[config.mk]
export PLATFORM = ihp-sg13g2
export DESIGN_NAME = queue_xfer_ctrl
export DESIGN_NICKNAME = d
export VERILOG_FILES = /design/src/rtl/queue_xfer_ctrl.sv
export SDC_FILE = /design/constraint.sdc
export NUM_CORES = 1
export LEC_CHECK = 0
export BUFFER_PORTS_ARGS = -buffer_cell sg13g2_buf_2
export CORE_ASPECT_RATIO = 0.75
export CORE_MARGIN = 20
export CORE_UTILIZATION = 45
export CTS_CLUSTER_DIAMETER = 100
export DETAILED_ROUTE_END_ITERATION = 10
export PLACE_DENSITY_LB_ADDON = 0.3
export SKIP_CTS_REPAIR_TIMING = 1
export SYNTH_ARGS = -nofsm -noshare
export SYNTH_HDL_FRONTEND = slang
export SYNTH_SLANG_ARGS = --single-unit
[constraint.sdc]
create_clock -name clock -period 1.8 [get_ports clock]
set_clock_uncertainty 0.2 [all_clocks]
set_input_delay 0.09 -clock clock [delete_from_list [all_inputs] [get_ports clock]]
set_output_delay 0.09 -clock clock [all_outputs]
set_load 0.02 [all_outputs]
[src/rtl/queue_xfer_ctrl.sv]
// -----------------------------------------------------------------------------
// queue_xfer_ctrl
//
// Moves words from the deserializer into the 8-entry queue. The deserializer
// side uses a four-phase ready/ack handshake. The queue side receives one-cycle
// enqueue/dequeue strobes, and each strobe is confirmed by watching q_len_in
// move by one. A level-sensitive drain request dequeues one word per tick.
// Queue operations are paced by an internal tick, which is a clock enable and
// not a derived clock.
//
// Optional feature (macro DROP_ON_FULL_EN):
//   defined   - a word that meets a full queue on a tick is dropped and acked,
//               and drop_cnt_out counts it (saturating at 255).
//   undefined - a full queue back-pressures the deserializer (no ack), and
//               drop_cnt_out is tied to 0.
//
// Ports:
//   clock          in   system clock
//   reset          in   asynchronous, active-low reset
//   des_ready_in   in   deserializer word valid (level, held until ack)
//   des_data_in    in   deserializer word [7:0]
//   des_ack_out    out  four-phase ack to the deserializer
//   q_data_out     out  word presented to the queue [7:0]
//   q_enqueue_out  out  one-cycle enqueue strobe (tick cycles only)
//   q_dequeue_out  out  one-cycle dequeue strobe (tick cycles only)
//   q_len_in       in   current queue length [3:0]
//   drain_req_in   in   level: dequeue one word per tick while non-empty
//   full_out       out  registered (q_len_in == DEPTH)
//   err_out        out  sticky confirmation-timeout flag
//   drop_cnt_out   out  saturating count of dropped words [7:0]
// -----------------------------------------------------------------------------
module queue_xfer_ctrl #(
   parameter int DEPTH      = 8,
   parameter int TICK_DIV   = 10,
   parameter int CONFIRM_TO = 4
) (
   input  logic       clock,
   input  logic       reset,
   input  logic       des_ready_in,
   input  logic [7:0] des_data_in,
   output logic       des_ack_out,
   output logic [7:0] q_data_out,
   output logic       q_enqueue_out,
   output logic       q_dequeue_out,
   input  logic [3:0] q_len_in,
   input  logic       drain_req_in,
   output logic       full_out,
   output logic       err_out,
   output logic [7:0] drop_cnt_out
);

   typedef enum logic [2:0] {
      S_IDLE,
      S_LATCH,
      S_WAIT_TICK,
      S_CONFIRM,
      S_ACK_HI,
      S_ACK_LO,
      S_DRAIN_CONF
   } state_t;

   localparam logic [3:0] L_DEPTH     = 4'(DEPTH);
   localparam logic [7:0] L_TICK_LAST = 8'(TICK_DIV - 1);
   localparam logic [7:0] L_TICK_PRE  = 8'(TICK_DIV - 2);
   localparam logic [7:0] L_CONF_TO   = 8'(CONFIRM_TO);

   state_t     r_state;
   logic [7:0] r_tick_cnt;
   logic [7:0] r_to_cnt;
   logic [3:0] r_snap;
   logic [7:0] r_data;
   logic       r_ack;
   logic       r_enq;
   logic       r_deq;
   logic       r_full;
   logic       r_err;

   logic       w_tick;
   logic       w_pre_tick;
   logic       w_q_full;
   logic       w_q_empty;

   // Strobes are registered, so the decision to issue one is taken in the
   // cycle before the tick. The strobe is then high during the tick cycle.
   assign w_tick     = (r_tick_cnt == L_TICK_LAST);
   assign w_pre_tick = (r_tick_cnt == L_TICK_PRE);
   assign w_q_full   = (q_len_in >= L_DEPTH);
   assign w_q_empty  = (q_len_in == 4'd0);

   // NOTE: all clocked state uses non-blocking assignments, so every register
   // in a block samples the pre-edge values of the others.
   always_ff @(posedge clock or negedge reset) begin
      if (!reset) begin
         r_tick_cnt <= 8'd0;
      end else if (w_tick) begin
         r_tick_cnt <= 8'd0;
      end else begin
         r_tick_cnt <= r_tick_cnt + 8'd1;
      end
   end

   always_ff @(posedge clock or negedge reset) begin
      if (!reset) begin
         r_full <= 1'b0;
      end else begin
         r_full <= (q_len_in == L_DEPTH);
      end
   end

`ifdef DROP_ON_FULL_EN
   logic [7:0] r_drop_cnt;
`endif

   always_ff @(posedge clock or negedge reset) begin
      if (!reset) begin
         r_state  <= S_IDLE;
         r_to_cnt <= 8'd0;
         r_snap   <= 4'd0;
         r_data   <= 8'd0;
         r_ack    <= 1'b0;
         r_enq    <= 1'b0;
         r_deq    <= 1'b0;
         r_err    <= 1'b0;
`ifdef DROP_ON_FULL_EN
         r_drop_cnt <= 8'd0;
`endif
      end else begin
         // NOTE: the strobes default low every cycle. A branch that sets one
         // therefore produces exactly one cycle of strobe and never a stuck
         // level.
         r_enq <= 1'b0;
         r_deq <= 1'b0;
         case (r_state)
            S_IDLE: begin
               if (des_ready_in) begin
                  r_state <= S_LATCH;
               end else if (drain_req_in && !w_q_empty && w_pre_tick) begin
                  r_deq    <= 1'b1;
                  r_snap   <= q_len_in;
                  r_to_cnt <= 8'd0;
                  r_state  <= S_DRAIN_CONF;
               end
            end

            S_LATCH: begin
               r_data  <= des_data_in;
               r_snap  <= q_len_in;
               r_state <= S_WAIT_TICK;
            end

            S_WAIT_TICK: begin
               if (w_pre_tick && !w_q_full) begin
                  r_enq    <= 1'b1;
                  r_snap   <= q_len_in;
                  r_to_cnt <= 8'd0;
                  r_state  <= S_CONFIRM;
`ifdef DROP_ON_FULL_EN
               end else if (w_tick && w_q_full) begin
                  if (r_drop_cnt != 8'hFF) begin
                     r_drop_cnt <= r_drop_cnt + 8'd1;
                  end
                  r_ack   <= 1'b1;
                  r_state <= S_ACK_HI;
               end
`else
               end else if (w_pre_tick && drain_req_in) begin
                  // A full queue lets a pending drain take this tick.
                  // Otherwise back-pressure with drain active would deadlock.
                  // IDLE re-latches the word because the deserializer holds
                  // it until ack.
                  r_deq    <= 1'b1;
                  r_snap   <= q_len_in;
                  r_to_cnt <= 8'd0;
                  r_state  <= S_DRAIN_CONF;
               end
`endif
            end

            S_CONFIRM: begin
               if (q_len_in == r_snap + 4'd1) begin
                  r_ack   <= 1'b1;
                  r_state <= S_ACK_HI;
               end else if (w_tick) begin
                  // The issuing tick is counted first, so the timeout fires
                  // CONFIRM_TO full ticks after the strobe.
                  if (r_to_cnt == L_CONF_TO) begin
                     r_err   <= 1'b1;
                     r_ack   <= 1'b1;
                     r_state <= S_ACK_HI;
                  end else begin
                     r_to_cnt <= r_to_cnt + 8'd1;
                  end
               end
            end

            S_ACK_HI: begin
               if (!des_ready_in) begin
                  r_ack   <= 1'b0;
                  r_state <= S_ACK_LO;
               end
            end

            S_ACK_LO: begin
               r_state <= S_IDLE;
            end

            S_DRAIN_CONF: begin
               if (q_len_in == r_snap - 4'd1) begin
                  r_state <= S_IDLE;
               end else if (w_tick) begin
                  if (r_to_cnt == L_CONF_TO) begin
                     r_err   <= 1'b1;
                     r_state <= S_IDLE;
                  end else begin
                     r_to_cnt <= r_to_cnt + 8'd1;
                  end
               end
            end

            default: begin
               r_state <= S_IDLE;
            end
         endcase
      end
   end

   assign des_ack_out   = r_ack;
   assign q_data_out    = r_data;
   assign q_enqueue_out = r_enq;
   assign q_dequeue_out = r_deq;
   assign full_out      = r_full;
   assign err_out       = r_err;
`ifdef DROP_ON_FULL_EN
   assign drop_cnt_out  = r_drop_cnt;
`else
   assign drop_cnt_out  = 8'd0;
`endif

endmodule

==> impl_metrics.toml, run 1 <==
[yosys]
synthesis.area_mm2 = 0.00378
ys_ff_latch = 36
synth_seq_area_share_pct = 46.7
syn_inst = 230
yosysTopAreaCellShare_pct = 46.7
synthSimpleGateAreaFrac_pct = 23.7
muxShareOfSynthArea_pct = 8.17
yosysWarnings = 1
synth_area_leaders = "dfrbpq_1 47%, mux2_1 8.2%, o21ai_1 5.3%, xnor2_1 2.7%, nand3_1 2.6%"
post-synth-top-area-cell = "dfrbpq_1"
ys_types = 34
synth_xor_area_share_pct = 3.46
synth_comb_area_leader = "simple AND/OR/NAND/NOR gates"
syn_avg_cell_area_um2 = 16.4
synth-compound-area-share_pct = 11.5

[global_route]
grt_pass1_vias = 1761
antenna_found_initial = 0
grt_pass1_wl_um = 10800
grt_usage_pct = 5.61
grt_overflow = 0
grt_start_max_net_pins = 9

[layout]
multi_input_area_mm2 = 0.00177
fillers = 451
n_antenna_cell = 0
regArea_mm2 = 0.00176
layout.nets = 304
drive_gt1_share_pct = 16.2
syn2layout_area_growth_pct = 17.4
final_core_util_pct = 55.5
final_area_mm2 = 0.00443

[clock_network]
path_clk_slew_ps = 40
cts_tree = "built"
clock_tree.buffer_depth = 2
cts_buffers = 9
clock_sink_count = 36
htree_num_levels = 3
root_buffer = "buf_4"
clock_latency_ps = 230

[critical_path]
rr_endpoint = "r_to_cnt[2]$_DFFE_PN0P_"
r2r-start = "r_tick_cnt[4]$_DFF_PN0_"
cp_data_required_time_ps = 1710
cp_max_fo = 6
cp_slowest_cell = "or4_1"
crit_type = "reg2reg"
cp_cell_sequence = "or4_1 > or4_1 > nor2b_1 > a221oi_1 > nor4_1 > o21ai_1"
critPathMaxStageDelay_ps = 280
ff2ff_path_depth = 6
critPathMostFrequentCell = "or4_1"
cp-start-kind = "flip-flop"
cp-end-kind = "flip-flop"
reg2reg_slack_ps = 90
arrival_ps = 1620

[floorplan]
core_mm2 = 0.00798
initial_core_util_pct = 47.3
die_h_um = 119
rows = 20
die_area_mm2 = 0.0174
die_w_um = 146
taps = 0
num_io_pins = 37

[timing]
slew_violations = 0
fmax_ghz = 0.584
min_period_ps = 1710
slew_headroom_pct = 87.3
fin_crit_sh_pct = 95.1
finalSetupViolCount = 0
fanout_violations = 0
setup_tns_ps = 0
worst_pin_slew_ps = 319
hold_viol = 0
whs_ps = 77.4
rsz0062_at_grt = "no"

[outcome]
outcome = "completed"

[power_and_ir_drop]
power_density_mw_per_mm2 = 667
vdd_drop_max_v = 0.00593
p_sw_uw = 871
sw_frac_of_total_pct = 29.5
power.internal_uw = 2080
p_seq_share_pct = 53.6
power_frac_clock_pct = 12.9
power_frac_comb_pct = 33.5
p_leak_uw = 0.245

[route]
antenna_left = 0
metal2Wirelength_um = 3410
drc = 0
routedWlPerCell_um = 24.0
vias = 1755
vias_per_cell = 6.05
first_pass_iters = 4
wl_metal4_um = 243
wl_um = 6960
metal3_length_um = 3310
drt_iter0_drc = 105

[job]
cap_violations = 0

[place]
dpl.hpwl_um = 5160
io_buffers = 28
place.gp.congestion = 0.498
placedInstanceArea_mm2 = 0.00402

[min_path]
min_to = "r_state[1]$_DFFE_PN0P_"
hold_path_depth = 4
hold_path_class = "in2reg"
worstHoldStart = "q_len_in[3]"
area by class of cell:
type                       instances  share of cell area [%]
inverter                          16                    1.96
tie                                8                    1.31
clock inverter                     4                   0.491
multi-input combinational        161                    39.9
sequential                        36                    39.8
timing repair buffer              56                    13.6
clock buffer                       9                    2.95
routing by layer:
| layer | up-vias | global-route usage (%) | share of wire [%] |
|---|---|---|---|
| Metal1 | 942 | - | - |
| Metal2 | 767 | 13.3 | 49 |
| Metal3 | 46 | 9.50 | 48 |
| Metal4 | 0 | 0.136 | 3.5 |
| Metal5 | - | 0 | 0 |
worst max-delay path by stage:
stage,endpoint,cells past startpoint,from
detailed placement,r_to_cnt[3]$_DFFE_PN0P_,6,r_tick_cnt[4]$_DFF_PN0_
floorplan,r_snap[1]$_DFFE_PN0P_,7,r_tick_cnt[4]$_DFF_PN0_
CTS,r_to_cnt[1]$_DFFE_PN0P_,6,r_tick_cnt[4]$_DFF_PN0_
global placement,r_snap[0]$_DFFE_PN0P_,6,r_tick_cnt[4]$_DFF_PN0_
global route,r_to_cnt[1]$_DFFE_PN0P_,6,r_tick_cnt[4]$_DFF_PN0_
finish,r_to_cnt[2]$_DFFE_PN0P_,6,r_tick_cnt[4]$_DFF_PN0_
worst max-delay path: cells and delay by family, from the launching register on:
family / cells / cell delay (ps)
compound gates: 2 / 280
flops: 1 / 210
simple gates: 4 / 900
power by group through the flow:
stage	Clock [µW]	Sequential, µW	Combinational, µW
after floorplan	0	1620	659
after global placement	0	1590	954
after CTS	393	1580	965
after global routing	422	1610	1090
after detailed placement	0	1590	961
final	381	1580	990
kinds of logic after synthesis:
group | after synthesis
mux | 17
other cells | 1
simple gates | 92
xor+xnor | 9
flops | 36
buf+inv | 32
compound gates | 43
cells in the final DEF, fill, tap and decap left out, types with 8 or more instances in the layout:
cell type / n
buf_1: 11
tielo: 8
buf_2: 29
dlygate4sd3_1: 16
nor2_1: 12
nand2b_1: 9
nand2_1: 13
nand3_1: 11
buf_4: 9
o21ai_1: 22
mux2_1: 17
inv_1: 20
dfrbpq_1: 36
a21oi_1: 9
sequential cells by signal (all words and copies together), names as in the netlist:
signal and cells:
q_data_out 8, r_tick_cnt 8, r_to_cnt 8, r_snap 4
r_state 3, des_ack_out 1, err_out 1, full_out 1
q_dequeue_out 1, q_enqueue_out 1
stage by stage:
stage / setup slack (ps) / total power, µW / instances
detailed placement: 106 / 2550 / 261
CTS: 98.2 / 2940 / 274
global route: 5.24 / 3120 / 290
finish: 89.0 / 2960 / 290
global placement: 171 / 2540 / 261
floorplan: 282 / 2280 / 237
synthesized netlist by cell type:
cell / count
a21oi_2: 2
buf_8: 1
tielo: 1
nor2_2: 1
dfrbpq_1: 36
or4_1: 3
inv_1: 16
a21oi_1: 9
nor2b_2: 1
and3_1: 2
and2_1: 5
buf_2: 1
nor2b_1: 7
o21ai_1: 22
nand3_1: 11
nand2b_1: 9
buf_1: 12
a22oi_1: 5
a21o_1: 2
and3_2: 1
nor4_1: 7
nor3_1: 7
nor3_2: 3
mux2_1: 17
nor2_1: 12
nand2_1: 13
or3_1: 2
nor4_2: 1
xnor2_1: 7
a221oi_1: 3
buf_4: 2
nand4_1: 5
xor2_1: 2
and4_1: 2
Power figures use the tool's default switching activity.
==> run 2, diff against run 1 <==
Settings changed: PLACE_DENSITY set to 0.65, PLACE_DENSITY_LB_ADDON 0.3 to unset.
==> run 2 against run 1 <==
Against the previous run: combinational power down 0.6%; wire length up 2.2%; die area unchanged; sequential cell count unchanged; clock-buffer cell count unchanged; hold slack worse by 1.6 ps; largest power group unchanged; cell count up 1.7%; sequential power about the same; critical endpoint is now r_snap[0]$_DFFE_PN0P_; critical path depth up 1.
==> impl_metrics.toml, run 2 (synthesis results as in run 1) <==
[clock_network]
cts_tree = "built"
cts_buffers = 9
path_clk_slew_ps = 40
clock_tree.buffer_depth = 2
htree_num_levels = 3
clock_latency_ps = 230
root_buffer = "buf_4"
clock_sink_count = 36

[floorplan]
taps = 0
rows = 20
num_io_pins = 37
die_h_um = 119
core_mm2 = 0.00798
die_w_um = 146
initial_core_util_pct = 47.3
die_area_mm2 = 0.0174

[layout]
layout.nets = 309
n_antenna_cell = 0
syn2layout_area_growth_pct = 18.4
final_core_util_pct = 56.0
fillers = 423
final_common_cell = "dfrbpq_1"
drive_gt1_share_pct = 15.9
final_cell_mix = "36 x dfrbpq_1, 29 x buf_2, 22 x o21ai_1"

[route]
metal3_length_um = 3540
antenna_left = 0
wl_um = 7110
vias = 1788
metal2Wirelength_um = 3490
drc = 0
wl_metal4_um = 83
first_pass_iters = 4
drt_iter0_drc = 113
vias_per_cell = 6.06
routedWlPerCell_um = 24.1

[job]
cap_violations = 0

[global_route]
grt_pass1_wl_um = 10700
grt_pass1_vias = 1769
grt_overflow = 0
grt_start_max_net_pins = 9
grt_usage_pct = 5.57
antenna_found_initial = 0

[timing]
fanout_violations = 0
slew_violations = 0
fin_crit_sh_pct = 94.2
setup_tns_ps = 0
worst_pin_slew_ps = 339
slew_headroom_pct = 86.5
fmax_ghz = 0.590
min_period_ps = 1690
hold_viol = 0
finalSetupViolCount = 0
whs_ps = 75.8

[power_and_ir_drop]
vdd_drop_max_v = 0.00522
power_density_mw_per_mm2 = 661
p_leak_uw = 0.247

[critical_path]
cp-end-kind = "flip-flop"
cp_slowest_cell = "or4_1"
cp_max_fo = 5
critPathMostFrequentCell = "or4_1"
path_buf_inv = 1
cp_cell_sequence = "or4_1 > or4_1 > buf_2 > nor4_2 > o21ai_1 > a21oi_2 > mux2_1"
crit_family = "simple AND/OR/NAND/NOR gates"
critPathMaxStageDelay_ps = 240
crit_type = "reg2reg"
cp_data_required_time_ps = 1710
cp-start-kind = "flip-flop"
arrival_ps = 1610

[place]
place.gp.congestion = 0.506
io_buffers = 28
dpl.hpwl_um = 5190

[outcome]
outcome = "completed"

[min_path]
hold_path_class = "in2reg"
[run 2: worst register-to-register path, delay by kind of cell (launching register included)]
| kind | cells | stage delay [ps] |
|---|---|---|
| buffers and inverters | 1 | 120 |
| and+or+nand+nor | 3 | 600 |
| DFF | 1 | 210 |
| muxes | 1 | 190 |
| AOI/OAI and AO/OA | 2 | 260 |
[run 2: final cells by class]
type                       instances  area [µm²]  area share [%]
multi-input combinational        161        1770            39.6
sequential                        36        1760            39.4
timing repair buffer              61         640            14.3
clock buffer                       9         131            2.92
inverter                          16        87.1            1.95
tie                                8        58.1            1.30
clock inverter                     4        21.8           0.487
[run 2: per-stage QoR]
step                      power, µW  instances  cell area, µm²  setup slack, ps
after floorplan                2280        237            3830              282
after CTS                      2950        277            4190             75.4
after global routing           3120        295            4470            -2.56
after global placement         2550        264            4040              127
final                          2950        295            4470              105
after detailed placement       2560        264            4040             78.1
[run 2: power by group]
group	internal, µW	total [µW]	switching, µW
logic	454	984	530
clock network	190	377	187
registers	1450	1590	147
[run 2: layer usage]
layer | share of wire (%) | track usage, %
Metal5 | 0 | 0
Metal4 | 1.2 | 0
Metal3 | 50 | 9.78
Metal2 | 49 | 12.9
[run 2: path summary, 6_finish.rpt]
| check | start | depth (start not counted) | end | slack (ps) |
|---|---|---|---|---|
| max in group asynchronous | reset | 4 | r_state[0]$_DFFE_PN0P_ | 660 |
| min in group asynchronous | reset | 2 | q_data_out[4]$_DFFE_PN0P_ | 280 |
| worst min-delay path | q_len_in[3] | 4 | r_state[1]$_DFFE_PN0P_ | 80 |
| worst max-delay path | r_tick_cnt[5]$_DFF_PN0_ | 7 | r_snap[0]$_DFFE_PN0P_ | 110 |
| worst max register to register | r_tick_cnt[5]$_DFF_PN0_ | 7 | r_snap[0]$_DFFE_PN0P_ | 110 |
| worst min register to register | err_out$_DFFE_PN0P_ | 1 | err_out$_DFFE_PN0P_ | 90 |
==> run 3, diff against run 2 <==
Settings changed: PLACE_DENSITY 0.65 to 0.67.
==> run 3 against run 2 <==
Against the previous run: combinational power hardly changed; sequential share of layout area hardly changed; clock power is 2% higher; sequential power hardly changed; critical endpoint is now r_to_cnt[4]$_DFFE_PN0P_.
==> impl_metrics.toml, run 3 (synthesis results as in run 1) <==
[place]
placedInstanceArea_mm2 = 0.00403
io_buffers = 28
placed_cells = 262
dpl.hpwl_um = 5200
place.gp.congestion = 0.488

[critical_path]
cp_data_required_time_ps = 1700
cp-end-kind = "flip-flop"
crit_type = "reg2reg"
arrival_ps = 1590
reg2reg_slack_ps = 110
cp-start-kind = "flip-flop"
cp_max_fo = 6
r2r-start = "r_tick_cnt[4]$_DFF_PN0_"
crit_start = "r_tick_cnt[4]$_DFF_PN0_"

[route]
vias_per_cell = 6.17
first_pass_iters = 4
drc = 0
vias = 1815
routedWlPerCell_um = 24.5
wl_um = 7190
antenna_left = 0
drt_iter0_drc = 115

[floorplan]
die_h_um = 119
taps = 0
core_mm2 = 0.00798
die_w_um = 146
rows = 20
initial_core_util_pct = 47.3
num_io_pins = 37
die_area_mm2 = 0.0174

[clock_network]
clock_tree.buffer_depth = 2
clock_latency_ps = 230
htree_num_levels = 3
clock_sink_count = 36
root_buffer = "buf_4"
path_clk_slew_ps = 40
cts_tree = "built"
cts_buffers = 9

[layout]
final_common_cell = "dfrbpq_1"
instances_no_fill = 294
fillers = 440
layout.nets = 308
final_core_util_pct = 56.1
final_cell_mix = "36 x dfrbpq_1, 31 x buf_2, 22 x o21ai_1"
syn2layout_area_growth_pct = 18.5
drive_gt1_share_pct = 16.7
n_antenna_cell = 0
regArea_mm2 = 0.00176
multi_input_area_mm2 = 0.00177
final_area_mm2 = 0.00448

[min_path]
hold_path_class = "in2reg"
worstHoldStart = "q_len_in[3]"

[timing]
slew_headroom_pct = 86.1
hold_viol = 0
worst_pin_slew_ps = 348
slew_violations = 0
fanout_violations = 0
finalSetupViolCount = 0
fin_crit_sh_pct = 93.8
rsz0062_at_grt = "no"
min_period_ps = 1690
setup_tns_ps = 0
fmax_ghz = 0.593

[global_route]
grt_usage_pct = 5.61
grt_start_max_net_pins = 9
grt_pass1_vias = 1780
grt_overflow = 0
grt_pass1_wl_um = 10900
antenna_found_initial = 0

[outcome]
outcome = "completed"

[power_and_ir_drop]
p_leak_uw = 0.244
power_uw = 2990
vdd_drop_max_v = 0.00599
power_density_mw_per_mm2 = 669

[job]
cap_violations = 0
run 3: cell types whose count changed in the layout (fill, tap and decap cells not counted):
cell / change
dlygate4sd3_1: +1
buf_2: +2
buf_1: -4
run 3: metrics by stage:
stage                     hold slack (ps)  setup slack (ps)
after floorplan                     -13.0               282
after global placement               74.8               158
after detailed placement             75.9              92.8
after CTS                            -160               103
after global routing                 95.3              3.34
final                                81.2               112
run 3: path summary, 6_finish.rpt:
path                                                end  cells after the start
worst max-delay path            r_to_cnt[4]$_DFFE_PN0P_                      7
worst min-delay path             r_state[1]$_DFFE_PN0P_                      4
worst max register to register  r_to_cnt[4]$_DFFE_PN0P_                      7
worst min register to register  r_tick_cnt[7]$_DFF_PN0_                      1
max in group asynchronous        r_state[2]$_DFFE_PN0P_                      4
min in group asynchronous       r_to_cnt[4]$_DFFE_PN0P_                      2
run 3: critical path, cell delays in order (launching register included):
cell	delay, ps
dfrbpq_1	210
or4_1	270
or4_1	270
nor2b_1	120
a221oi_1	180
nor3_2	140
buf_2	120
a22oi_1	50
run 3: layout make-up:
class / instances / share of cell area, %
multi-input combinational: 161 / 39.5
inverter: 16 / 1.95
tie: 8 / 1.30
clock inverter: 4 / 0.486
clock buffer: 9 / 2.92
sequential: 36 / 39.4
timing repair buffer: 60 / 14.4
run 3: routing by layer:
metal / GRT usage, % / wire, µm / part of all wire, %
Metal2: 12.7 / 3490 / 49
Metal3: 10.0 / 3430 / 48
Metal4: 0 / 262 / 3.6
Metal5: 0 / 0 / 0
run 3: report_power, final:
part | internal, µW | total [µW] | switching (µW)
Sequential | 1450 | 1590 | 149
Combinational | 468 | 1010 | 545
Clock | 190 | 385 | 195
Total | 2100 | 2990 | 889
